$ cat src/rtl/ft_pkg.sv
// Shared types and field-mask bit positions for the lockstep monitor.
package ft_pkg;

    localparam int unsigned FT_FIELD_W = 3;

    localparam int unsigned FT_F_IADDR = 0;
    localparam int unsigned FT_F_DADDR = 1;
    localparam int unsigned FT_F_WDATA = 2;

    typedef enum logic [2:0] {
        IDLE,
        COMPARE,
        REQ,
        WAIT,
        FAULT
    } ft_mon_state_e;

endpackage

$ cat src/rtl/ft_lockstep_cmp.sv
// Combinational comparison of the two core buses into a per-field mismatch mask.
module ft_lockstep_cmp
    import ft_pkg::*;
#(
    parameter int unsigned DATA_W = 32
) (
    input  logic [DATA_W-1:0]     c0_instr_addr,
    input  logic [DATA_W-1:0]     c1_instr_addr,
    input  logic                  c0_data_req,
    input  logic                  c1_data_req,
    input  logic                  c0_data_we,
    input  logic                  c1_data_we,
    input  logic [DATA_W-1:0]     c0_data_addr,
    input  logic [DATA_W-1:0]     c1_data_addr,
    input  logic [DATA_W-1:0]     c0_data_wdata,
    input  logic [DATA_W-1:0]     c1_data_wdata,
    output logic [FT_FIELD_W-1:0] mask_c
);

    logic both_req;

    // Address/we are only meaningful when both cores issue a request; wdata only on writes.
    always_comb begin
        mask_c   = '0;
        both_req = c0_data_req & c1_data_req;
        mask_c[FT_F_IADDR] = (c0_instr_addr != c1_instr_addr);
        mask_c[FT_F_DADDR] = (c0_data_req != c1_data_req) ||
                             (both_req && ((c0_data_we != c1_data_we) ||
                                           (c0_data_addr != c1_data_addr)));
        mask_c[FT_F_WDATA] = both_req && c0_data_we && c1_data_we &&
                             (c0_data_wdata != c1_data_wdata);
    end

endmodule

$ cat src/rtl/ft_lockstep_monitor.sv
// Lockstep divergence detector with halt/recovery handshake and retry escalation.
module ft_lockstep_monitor
    import ft_pkg::*;
#(
    parameter int unsigned DATA_W          = 32,
    parameter int unsigned CNT_W           = 16,
    parameter int unsigned RECOVERY_CYCLES = 8,
    parameter int unsigned CLEAN_CYCLES    = 64,
    parameter int unsigned MAX_RETRIES     = 3
) (
    input  logic                  clk_i,
    input  logic                  rst_i,
    input  logic                  enable_i,
    input  logic                  clear_i,
    input  logic [DATA_W-1:0]     c0_instr_addr_i,
    input  logic [DATA_W-1:0]     c1_instr_addr_i,
    input  logic                  c0_data_req_i,
    input  logic                  c1_data_req_i,
    input  logic                  c0_data_we_i,
    input  logic                  c1_data_we_i,
    input  logic [DATA_W-1:0]     c0_data_addr_i,
    input  logic [DATA_W-1:0]     c1_data_addr_i,
    input  logic [DATA_W-1:0]     c0_data_wdata_i,
    input  logic [DATA_W-1:0]     c1_data_wdata_i,
    input  logic                  recover_ack_i,
    output logic                  error_o,
    output logic                  halt_o,
    output logic                  recover_req_o,
    output logic                  fault_o,
    output logic [CNT_W-1:0]      err_count_o,
    output logic [DATA_W-1:0]     err_addr_o,
    output logic [FT_FIELD_W-1:0] err_field_o
);

    localparam int unsigned CLEAN_W = $clog2(CLEAN_CYCLES + 1);
    localparam int unsigned RETRY_W = $clog2(MAX_RETRIES + 1);
    localparam int unsigned WAIT_W  = (RECOVERY_CYCLES > 1) ? $clog2(RECOVERY_CYCLES) : 1;

    localparam logic [CLEAN_W-1:0] CLEAN_LAST = CLEAN_W'(CLEAN_CYCLES - 1);
    localparam logic [RETRY_W-1:0] RETRY_LAST = RETRY_W'(MAX_RETRIES - 1);
    localparam logic [WAIT_W-1:0]  WAIT_LAST  = WAIT_W'(RECOVERY_CYCLES - 1);

    ft_mon_state_e          state;
    logic [FT_FIELD_W-1:0]  field_mask;
    logic                   mismatch;
    logic [CLEAN_W-1:0]     clean_cnt;
    logic [RETRY_W-1:0]     retry_cnt;
    logic [WAIT_W-1:0]      wait_cnt;

    ft_lockstep_cmp #(
        .DATA_W (DATA_W)
    ) u_cmp (
        .c0_instr_addr (c0_instr_addr_i),
        .c1_instr_addr (c1_instr_addr_i),
        .c0_data_req   (c0_data_req_i),
        .c1_data_req   (c1_data_req_i),
        .c0_data_we    (c0_data_we_i),
        .c1_data_we    (c1_data_we_i),
        .c0_data_addr  (c0_data_addr_i),
        .c1_data_addr  (c1_data_addr_i),
        .c0_data_wdata (c0_data_wdata_i),
        .c1_data_wdata (c1_data_wdata_i),
        .mask_c        (field_mask)
    );

    assign mismatch = |field_mask;

    // Sequencer, counters and capture; halt/req/fault are updated alongside each transition.
    always_ff @(posedge clk_i) begin
        if (rst_i) begin
            state         <= IDLE;
            error_o       <= 1'b0;
            halt_o        <= 1'b0;
            recover_req_o <= 1'b0;
            fault_o       <= 1'b0;
            err_count_o   <= '0;
            err_addr_o    <= '0;
            err_field_o   <= '0;
            clean_cnt     <= '0;
            retry_cnt     <= '0;
            wait_cnt      <= '0;
        end else if (clear_i) begin
            state         <= IDLE;
            error_o       <= 1'b0;
            halt_o        <= 1'b0;
            recover_req_o <= 1'b0;
            fault_o       <= 1'b0;
            err_count_o   <= '0;
            err_addr_o    <= '0;
            err_field_o   <= '0;
            clean_cnt     <= '0;
            retry_cnt     <= '0;
            wait_cnt      <= '0;
        end else begin
            error_o <= 1'b0;
            unique case (state)
                IDLE: begin
                    if (enable_i) begin
                        state <= COMPARE;
                    end
                end
                COMPARE: begin
                    if (!enable_i) begin
                        state <= IDLE;
                    end else if (mismatch) begin
                        error_o     <= 1'b1;
                        err_addr_o  <= c0_instr_addr_i;
                        err_field_o <= field_mask;
                        clean_cnt   <= '0;
                        retry_cnt   <= retry_cnt + RETRY_W'(1);
                        halt_o      <= 1'b1;
                        if (err_count_o != '1) begin
                            err_count_o <= err_count_o + CNT_W'(1);
                        end
                        if (retry_cnt == RETRY_LAST) begin
                            state   <= FAULT;
                            fault_o <= 1'b1;
                        end else begin
                            state         <= REQ;
                            recover_req_o <= 1'b1;
                        end
                    end else if (clean_cnt == CLEAN_LAST) begin
                        // A full clean window forgives earlier detections.
                        clean_cnt <= '0;
                        retry_cnt <= '0;
                    end else begin
                        clean_cnt <= clean_cnt + CLEAN_W'(1);
                    end
                end
                REQ: begin
                    if (recover_ack_i) begin
                        state         <= WAIT;
                        recover_req_o <= 1'b0;
                        wait_cnt      <= '0;
                    end
                end
                WAIT: begin
                    if (wait_cnt == WAIT_LAST) begin
                        state  <= COMPARE;
                        halt_o <= 1'b0;
                    end else begin
                        wait_cnt <= wait_cnt + WAIT_W'(1);
                    end
                end
                FAULT: begin
                    state <= FAULT;
                end
                default: begin
                    state <= IDLE;
                end
            endcase
        end
    end

endmodule

$ cat config.mk
export PLATFORM = asap7
export DESIGN_NAME = ft_lockstep_monitor
export DESIGN_NICKNAME = d
export VERILOG_FILES = /design/src/rtl/ft_pkg.sv /design/src/rtl/ft_lockstep_cmp.sv /design/src/rtl/ft_lockstep_monitor.sv
export SDC_FILE = /design/constraint.sdc
export NUM_CORES = 1
export LEC_CHECK = 0
export ABC_AREA = 1
export BUFFER_PORTS_ARGS = -buffer_cell BUFx4_ASAP7_75t_R
export CAP_MARGIN = 20
export CORE_MARGIN = 1
export CORE_UTILIZATION = 51
export CORNER = TC
export CTS_CLUSTER_DIAMETER = 10
export DETAILED_ROUTE_END_ITERATION = 7
export GPL_TIMING_DRIVEN = 0
export HOLD_SLACK_MARGIN = 6.0
export PLACE_DENSITY = 0.86
export SYNTH_ARGS = -nofsm -noshare
export SYNTH_HDL_FRONTEND = slang
export SYNTH_SLANG_ARGS = --single-unit
$ cat constraint.sdc
# times in ps, capacitances in fF
create_clock -name clk_i -period 430 [get_ports clk_i]
set_input_delay 86 -clock clk_i [delete_from_list [all_inputs] [get_ports clk_i]]
set_output_delay 86 -clock clk_i [all_outputs]
set_load 2 [all_outputs]
==> results of run 1 <==
kinds of logic (layout without fill, tap and decap cells):
logic type | Yosys count | count (layout)
AND/OR/NAND/NOR | 201 | 201
AO/OA/AOI/OAI | 101 | 101
buffers and inverters | 124 | 395
flip-flops | 70 | 70
XOR/XNOR | 141 | 141
per-stage QoR:
| step | instance area, um2 | instances |
|---|---|---|
| 3_3_place_gp | 111 | 984 |
| 6_report | 113 | 1000 |
| 4_1_cts | 113 | 1000 |
| 2_1_floorplan | 82.3 | 637 |
| 3_5_place_dp | 111 | 984 |
| 5_1_grt | 113 | 1000 |
power by group through the flow:
stage | Combinational [W] | Clock [W] | Sequential [W]
after floorplan | 0.0000956 | 0 | 0.000203
after global placement | 0.000159 | 0 | 0.000203
final | 0.000160 | 0.000154 | 0.000195
after detailed placement | 0.000161 | 0 | 0.000203
after CTS | 0.000161 | 0.000156 | 0.000195
after global routing | 0.000167 | 0.000162 | 0.000195
routing by layer:
| metal | track usage | vias to the layer above | part of all wire |
|---|---|---|---|
| M3 | 0.182 | 353 | 0.44 |
| M6 | 0 | 0 | 0 |
| M2 | 0.187 | 2889 | 0.33 |
| M1 | - | 2510 | - |
| M7 | 0 | - | 0 |
| M5 | 0.0419 | 0 | 0.080 |
| M4 | 0.0588 | 122 | 0.16 |
cell type report:
class,count,share of cell area
Clock buffer,13,0.0159
Inverter,110,0.0436
Buffer,14,0.0172
Clock inverter,3,0.00219
Timing Repair Buffer,255,0.230
Multi-Input combinational cell,443,0.487
Tap cell,92,0.0237
Sequential cell,70,0.181
flip-flops by register name, summed over array words and instances, names as in the netlist:
signal,count
fault_o,1
error_o,1
retry_cnt,2
state,3
clean_cnt,7
err_field_o,3
halt_o,1
err_addr_o,32
recover_req_o,1
err_count_o,16
wait_cnt,3
tightest hold or removal path: stages:
cell	delay, ps
BUFx4	22
INVx1	10
OAI22x1	9
placed cells by master, fill, tap and decap left out, types with 4 or more instances in the layout:
| cell type | n |
|---|---|
| XNOR2x2 | 48 |
| OR3x1 | 8 |
| AND3x1 | 9 |
| OA21x2 | 5 |
| AO21x1 | 4 |
| INVx1 | 105 |
| NAND2x1 | 65 |
| NOR3x1 | 5 |
| OAI21x1 | 25 |
| NAND3x1 | 20 |
| DFFHQNx1 | 70 |
| BUFx3 | 4 |
| BUFx4 | 264 |
| AOI21x1 | 28 |
| NOR2x1 | 81 |
| BUFx6f | 4 |
| OAI22x1 | 36 |
| XOR2x2 | 93 |
| INVx2 | 4 |
| AND2x2 | 6 |
path summary, 6_finish.rpt:
| path | from | to | cells after the start |
|---|---|---|---|
| worst max-delay path | err_count_o[0] | err_count_o[11] | 11 |
| worst min-delay path | c0_instr_addr_i[19] | err_addr_o[19] | 3 |
| worst max register to register | err_count_o[0] | err_count_o[11] | 11 |
| worst min register to register | err_addr_o[9] | err_addr_o[9] | 1 |
==> flow_summary.yaml, run 1 <==
worst_setup_path:
  cp_top_family: "simple AND/OR/NAND/NOR gates"
  crit_path_max_fanout: 10
  crit_slowest_cell: "DFFHQNx1"
  startpoint_type: "flip-flop"
  path_buf_inv: 2
  end_kind: "flip-flop"
  cp.required_ps: 480
  cp.arrival_ps: 404
  max_stage_delay_ps: 69
  path_cells: "NOR2x1 -> NAND2x1 -> NOR2x1 -> AND4x2 -> NAND3x1 -> INVx1 -> NAND2x1 -> NOR2x2 -> BUFx6f -> OAI21x1 -> AOI21x1"
  r2r_slack_ps: 76
  crit_type: "flip-flop to flip-flop"
placed_design:
  pre_cts_slack_ps: 19.4
  dp_hpwl_mm: 1.49
  gp_congestion: 0.569
  port_buffers: 255
status:
  status: "finished clean"
synthesis:
  synthAdderAreaFrac: 0
  synth-seq-cells: 70
  synth_area_leader_cell: "DFFHQNx1"
  ys_seq_area_frac: 0.248
  synth_area_leaders: "DFFHQNx1, XOR2x2, XNOR2x2, NOR2x1, NAND2x1"
  synth-xor-area-share: 0.275
  syn-cell-area_um2: 82.3
  synth.distinct_cells: 29
  yosys-top-cells-count: "INVx1, XOR2x2, NOR2x1, DFFHQNx1, NAND2x1"
  async_flop_share: 0
  synth_most_common_cell: "INVx1"
  syn-num-nets: 838
  synth_compound_area_frac: 0.154
  synth_ff_type: "DFFHQNx1"
  syn_avg_cell_area_um2: 0.129
  syn_inst: 637
  yosysWarnings: 1
  synth_top_area_share: 0.248
  synthSimpleGateAreaFrac: 0.239
  synth_comb_area_leader: "XOR/XNOR gates"
cts:
  root_buffer: "BUFx4"
  cts_buffers: 9
  cts_setup_buffers: 0
  ctsResizeCount: 0
  cts_buffer_depth: 2
  clkSinkCount: 70
  htree_num_levels: 3
  clkTransAtPathRegs_ps: 24
  clk_latency_ps: 64
  cts_tree: "built"
  hold_buffers: 0
pwr:
  power_density_mw_per_mm2: 4500
  internal_power_w: 0.000376
  p_sw_frac: 0.260
  p_clk_frac: 0.303
  peakVddDrop_mv: 1.58
  combPwrFrac: 0.314
  p_leak_nw: 106
  finalPower_w: 0.000509
  pwr-share-seq: 0.383
  p_sw_w: 0.000132
grt:
  grt_usage: 0.0954
  grt_start_max_net_pins: 13
  overflow: 0
  grt_pass1_wl_mm: 2.67
  grt_pass1_vias: 6016
die:
  die_x_um: 14.7
  die_y_um: 14.7
  core_area_um2: 157
  initial_core_util: 0.524
  rows: 46
  dieArea_um2: 216
  ios: 256
timing:
  fin_skew_ps: 4.53
  setup_violations: 0
  rsz0062_at_grt: "no"
  tns_ps: 0
  final-hold-violation-count: 0
  tightest_slew_ps: 98.1
  timing.final.ws_setup_ps: 76.1
  fmax_mhz: 2830
  relSlewSlack: 0.694
  holdWs_ps: 48.6
  finalCriticalPeriod_ps: 354
  finalCritPeriodShare: 0.823
  drv_slew: 0
routing:
  dr_wl_m4_um: 256
  m3WireLength_um: 721
  drt_wl_total_mm: 1.65
  first_pass_iters: 6
  drt_iter0_markers: 68
  vias: 5874
  final_antenna_net_count: 0
  m2Wirelength_um: 536
  viasPerCell: 5.87
  drc: 0
  wl_per_cell_um: 1.65
flow_run:
  drv_cap: 0
cells_and_area:
  final_core_util: 0.720
  regArea_um2: 20.4
  final_nets: 1104
  multi_input_area_um2: 55.0
  area_growth_pct: 37.4
  fillerInstances: 786
  antenna-diode-count: 0
  drive_gt1_frac: 0.494
min_path:
  hold_path_class: "input pin to flip-flop"
Power figures use the tool's default switching activity.
==> run 2: changes to the inputs <==
- CORE_UTILIZATION: 51 -> 46
- PLACE_DENSITY: 0.86 -> 0.82
- clock period: 430 -> 290 ps (I/O delays scaled with it)
==> run 2 against run 1 <==
The flow now finishes with violations (setup timing). Maximum frequency rose by 21%. Combinational power rose by 50%. Core utilization is 6.3 points lower. Critical path depth unchanged. Sequential power rose by 48%. Largest power group unchanged.
==> flow_summary.yaml, run 2 (synthesized netlist as in run 1, its figures left out) <==
status:
  status: "finished, violations left"
  violations: "setup timing"
grt:
  grt_pass1_vias: 6128
  grt_usage: 0.0878
  overflow: 0
  grt_start_max_net_pins: 13
  grt_pass1_wl_mm: 2.67
worst_setup_path:
  crit_slowest_cell: "DFFHQNx1"
  endpoint: "err_count_o[3]"
  cp_num_cells: 11
  startpoint_type: "flip-flop"
  cp.required_ps: 346
  path_cells: "NOR2x1 -> NAND2x1 -> NOR2x1 -> AND4x2 -> NAND3x1 -> INVx1 -> NAND2x1 -> NOR2x2 -> BUFx6f -> OAI21x1 -> AOI21x1"
  r2r_cells: 11
  cp_top_family: "simple AND/OR/NAND/NOR gates"
  cp-startpoint: "err_count_o[0]"
  end_kind: "flip-flop"
  cp.arrival_ps: 347
  r2r_start: "err_count_o[0]"
  max_stage_delay_ps: 60
  timing.rr.end: "err_count_o[3]"
  path_buf_inv: 2
  crit_type: "flip-flop to flip-flop"
  crit_path_max_fanout: 5
  r2r_slack_ps: -2
pwr:
  combPwrFrac: 0.319
  p_sw_frac: 0.263
  finalPower_w: 0.000753
  p_clk_frac: 0.297
  pwr-share-seq: 0.384
  p_sw_w: 0.000198
  internal_power_w: 0.000555
  peakVddDrop_mv: 2.84
  power_density_mw_per_mm2: 6490
  p_leak_nw: 113
placed_design:
  dp_hpwl_mm: 1.48
  place_inst: 990
  gp_congestion: 0.568
  port_buffers: 255
die:
  die_y_um: 15.4
  rows: 49
  initial_core_util: 0.466
  ios: 256
  dieArea_um2: 236
  die_x_um: 15.4
  core_area_um2: 176
min_path:
  hold_path_class: "input pin to flip-flop"
timing:
  timing.final.ws_setup_ps: -1.51
  relSlewSlack: 0.693
  setup_violations: 3
  fmax_mhz: 3430
  final-hold-violation-count: 0
  fin_skew_ps: 5.25
  tightest_slew_ps: 98.4
  drv_slew: 0
  rsz0062_at_grt: "yes"
  finalCritPeriodShare: 1.01
  finalCriticalPeriod_ps: 292
routing:
  first_pass_iters: 4
  drt_iter0_markers: 72
  drc: 0
  m3WireLength_um: 766
  viasPerCell: 5.89
  vias: 6077
  drt_wl_total_mm: 1.69
  wl_per_cell_um: 1.64
  m2Wirelength_um: 546
  final_antenna_net_count: 0
  dr_wl_m4_um: 250
cts:
  clkSinkCount: 70
  cts_tree: "built"
  clk_latency_ps: 64
  cts_buffer_depth: 2
  clkTransAtPathRegs_ps: 24
  htree_num_levels: 3
  cts_buffers: 9
  root_buffer: "BUFx4"
cells_and_area:
  multi_input_area_um2: 55.2
  final_common_cell: "BUFx4"
  regMostFlops: "err_addr_o"
  largest_reg_flops: 32
  final_cell_mix: "BUFx4, INVx1, XOR2x2"
  fillerInstances: 956
  drive_gt1_frac: 0.516
  final_nets: 1129
  instances_no_fill: 1031
  regArea_um2: 20.4
  area_growth_pct: 41.0
  top_regs: "err_addr_o (32), err_count_o (16), clean_cnt (7)"
  antenna-diode-count: 0
flow_run:
  drv_cap: 0
run 2: metrics by stage:
| step | hold slack, ps | utilization | worst slack (ps) | TNS [ps] | instance area, um2 |
|---|---|---|---|---|---|
| floorplan | 49.4 | - | -39.0 | -1507 | 82.3 |
| global placement | 50.6 | 0.630 | -95.0 | -4588 | 111 |
| CTS | 19.7 | 0.651 | -0.846 | -3.87 | 115 |
| detailed placement | 51.2 | 0.630 | -97.3 | -4702 | 111 |
| global route | 17.2 | 0.658 | -7.83 | -85.0 | 116 |
| finish | 21.4 | 0.658 | -1.51 | -2.70 | 116 |
run 2: worst min-delay path, cell delays in order:
cell	delay, ps
BUFx4	23
INVx1	10
OAI22x1	9
run 2: layer usage:
metal,track usage,vias up,share of wire
M3,0.172,376,0.45
M2,0.163,3002,0.32
M4,0.0586,139,0.15
M5,0.0374,0,0.076
M7,0,-,0
M1,-,2560,-
M6,0,0,0
run 2: layout make-up:
| type | instances | area share |
|---|---|---|
| clock buffers | 12 | 0.0144 |
| repair buffers | 280 | 0.244 |
| plain buffers | 14 | 0.0202 |
| inverters | 110 | 0.0430 |
| flip-flops and latches | 70 | 0.176 |
| well taps | 98 | 0.0246 |
| clock inverters | 4 | 0.00251 |
| multi-input cells | 443 | 0.475 |
run 2: power by group through the flow:
stage | Clock [W] | Sequential (W) | Combinational, W
after detailed placement | 0 | 0.000301 | 0.000239
after global placement | 0 | 0.000301 | 0.000237
after CTS | 0.000226 | 0.000289 | 0.000241
final | 0.000224 | 0.000289 | 0.000240
after floorplan | 0 | 0.000301 | 0.000142
after global routing | 0.000235 | 0.000289 | 0.000250
run 2: how the worst min path moves through the flow:
stage,slack [ps],from,to,cells after the start
6_report,21,c0_instr_addr_i[17],err_addr_o[17],3
5_1_grt,17,c0_instr_addr_i[20],err_addr_o[20],3
4_1_cts,20,c0_instr_addr_i[17],err_addr_o[17],3
3_5_place_dp,51,err_addr_o[9],err_addr_o[9],1
3_3_place_gp,51,err_addr_o[8],err_addr_o[8],1
2_1_floorplan,49,err_addr_o[31],err_addr_o[31],1
run 2: repair_timing:
item                       in CTS  in global routing
setup endpoints to repair      57                 49
resized for setup              12                  8
pin swaps                       5                 12
hold buffers                    0                  0
hold endpoints to repair        0                  0
setup buffers                  14                 10
gates cloned                    1                  0
==> run 3: changes to the inputs <==
- CORE_UTILIZATION: 46 -> 45
- PLACE_DENSITY: 0.82 -> 0.83
- SYNTH_HIERARCHICAL: unset -> 1
- SYNTH_MINIMUM_KEEP_SIZE: unset -> 0
==> run 3 against run 2 <==
The flow still finishes with violations (setup timing). Sequential share of layout area rose by 1.7 points. Combinational power down 18%. Final cell count decreased by 12%. Largest cell class unchanged.
==> flow_summary.yaml, run 3 <==
status:
  status: "finished, violations left"
  violations: "setup timing"
cells_and_area:
  largest_reg_flops: 32
  drive_gt1_frac: 0.475
  final_nets: 1012
  instances_no_fill: 908
  area_growth_pct: 47.6
  regArea_um2: 20.4
  fillerInstances: 739
  multi_input_area_um2: 46.7
  final_common_cell: "BUFx4"
  top_regs: "err_addr_o (32), err_count_o (16), clean_cnt (7)"
  antenna-diode-count: 0
  final_cell_mix: "BUFx4, INVx1, DFFHQNx1"
  regMostFlops: "err_addr_o"
synthesis:
  yosysWarnings: 33
  synth_area_leader_cell: "DFFHQNx1"
  synth_most_common_cell: "INVx1"
  syn-num-nets: 739
  syn_inst: 538
  synth_top_area_share: 0.285
  synth-seq-cells: 70
  yosys-top-cells-count: "INVx1, DFFHQNx1, NAND2x1, NOR2x1"
  synth_area_leaders: "DFFHQNx1, XNOR2x1, NAND2x1, XNOR2x2, AO22x1"
  synth.distinct_cells: 34
  synth_ff_type: "DFFHQNx1"
  async_flop_share: 0
  syn-cell-area_um2: 71.5
  ys_seq_area_frac: 0.285
  syn_avg_cell_area_um2: 0.133
pwr:
  combPwrFrac: 0.271
  p_leak_nw: 101
  p_clk_frac: 0.334
  peakVddDrop_mv: 2.90
  power_density_mw_per_mm2: 6920
  internal_power_w: 0.000547
  p_sw_frac: 0.251
  pwr-share-seq: 0.395
  p_sw_w: 0.000184
timing:
  holdWs_ps: 12.5
  drv_slew: 0
  finalCritPeriodShare: 1.01
  final-hold-violation-count: 0
  tns_ps: -11.8
  timing.final.ws_setup_ps: -4.05
  fmax_mhz: 3400
  setup_violations: 6
  rsz0062_at_grt: "yes"
  fin_skew_ps: 4.31
  relSlewSlack: 0.754
  finalCriticalPeriod_ps: 294
  tightest_slew_ps: 78.8
placed_design:
  gp_congestion: 0.572
  pre_cts_slack_ps: -94.2
  dp_hpwl_mm: 1.57
  place_inst: 885
  port_buffers: 255
min_path:
  hold_path_class: "input pin to flip-flop"
worst_setup_path:
  crit_type: "input pin to flip-flop"
  crit_path_max_fanout: 5
  cp.arrival_ps: 344
  startpoint_type: "input pin"
  end_kind: "flip-flop"
  cp.required_ps: 339
flow_run:
  drv_cap: 0
die:
  dieArea_um2: 213
  ios: 256
  initial_core_util: 0.460
  core_area_um2: 156
  die_x_um: 14.6
  rows: 46
  die_y_um: 14.6
routing:
  drt_iter0_markers: 74
  dr_wl_m4_um: 285
  wl_per_cell_um: 1.95
  drt_wl_total_mm: 1.77
  first_pass_iters: 4
  drc: 0
  m2Wirelength_um: 515
  final_antenna_net_count: 0
  viasPerCell: 6.06
  vias: 5498
  m3WireLength_um: 877
cts:
  root_buffer: "BUFx4"
  clk_latency_ps: 63
  htree_num_levels: 3
  cts_buffer_depth: 2
  clkTransAtPathRegs_ps: 25
  cts_tree: "built"
  cts_buffers: 9
  hold_buffers: 0
  clkSinkCount: 70
grt:
  grt_start_max_net_pins: 14
  grt_usage: 0.104
  grt_pass1_vias: 5939
  overflow: 0
  grt_pass1_wl_mm: 2.78
## run 3: cell count changes in the layout (fill, tap and decap cells not counted), sizes merged, moves of 20 or more
cell	previous run	this run
AO22	0	33
INV	114	81
XOR2	93	31
NOR2	83	45
BUF	306	286
OAI22	36	0
XNOR2	48	72
## run 3: cells by family after synthesis
family                    count (synthesis)  synth area share
buffers and inverters                    90            0.0648
DFF                                      70             0.285
AOI/OAI and AO/OA                        94             0.156
xor gates and xnor gates                103             0.240
and+or+nand+nor                         181             0.254
## run 3: routing by layer
layer | vias to the layer above | share of wire | global-route usage
M1 | 2201 | - | -
M3 | 409 | 0.49 | 0.219
M5 | 0 | 0.053 | 0.0405
M4 | 118 | 0.16 | 0.0819
M6 | 0 | 0 | 0
M7 | - | 0 | 0
M2 | 2770 | 0.29 | 0.166
## run 3: worst max-delay path: stages
cell and delay [ps]:
BUFx4 23, XNOR2x1 22, NAND2x1 16, NOR3x1 17, NAND2x1 16, NOR2x1 13, AOI21x1 16, INVx1 15
AOI21x1 22, NAND2x2 18, AOI21x1 38, BUFx3 29, XOR2x2 27, NOR2x1 10
## run 3: worst paths after layout
kind / cells past startpoint / slack [ps] / end / startpoint
max: 14 / -4 / err_count_o[0] / c0_data_wdata_i[5]
min: 2 / 13 / err_addr_o[11] / c0_instr_addr_i[11]
max reg2reg: 7 / 21 / err_count_o[5] / err_count_o[0]
min reg2reg: 1 / 53 / clean_cnt[5] / clean_cnt[5]
## run 3: final cells by class
class,count,area share
multi-input combinational,378,0.442
sequential,70,0.193
clock buffer,13,0.0178
tap,92,0.0254
clock inverter,3,0.00511
buffer,11,0.0122
inverter,79,0.0340
timing repair buffer,262,0.270
## run 3: per-stage QoR
step           total power, W   util  area [um2]
2_1_floorplan        0.000395      -        71.6
3_3_place_gp         0.000489  0.645         100
5_1_grt              0.000750  0.679         106
3_5_place_dp         0.000491  0.645         100
4_1_cts              0.000729  0.668         104
6_report             0.000731  0.679         106
## run 3: what timing repair did
action | CTS | global route
setup buffers | 3 | 3
pin swaps | 53 | 27
gates resized for setup | 53 | 48
setup endpoints to repair | 43 | 44
gates cloned | 0 | 1
## run 3: power groups by stage
stage	Clock [W]	Combinational, W	Sequential, W
finish	0.000244	0.000198	0.000289
CTS	0.000246	0.000194	0.000289
global route	0.000256	0.000205	0.000289
floorplan	0	0.0000939	0.000301
detailed placement	0	0.000190	0.000301
global placement	0	0.000188	0.000301
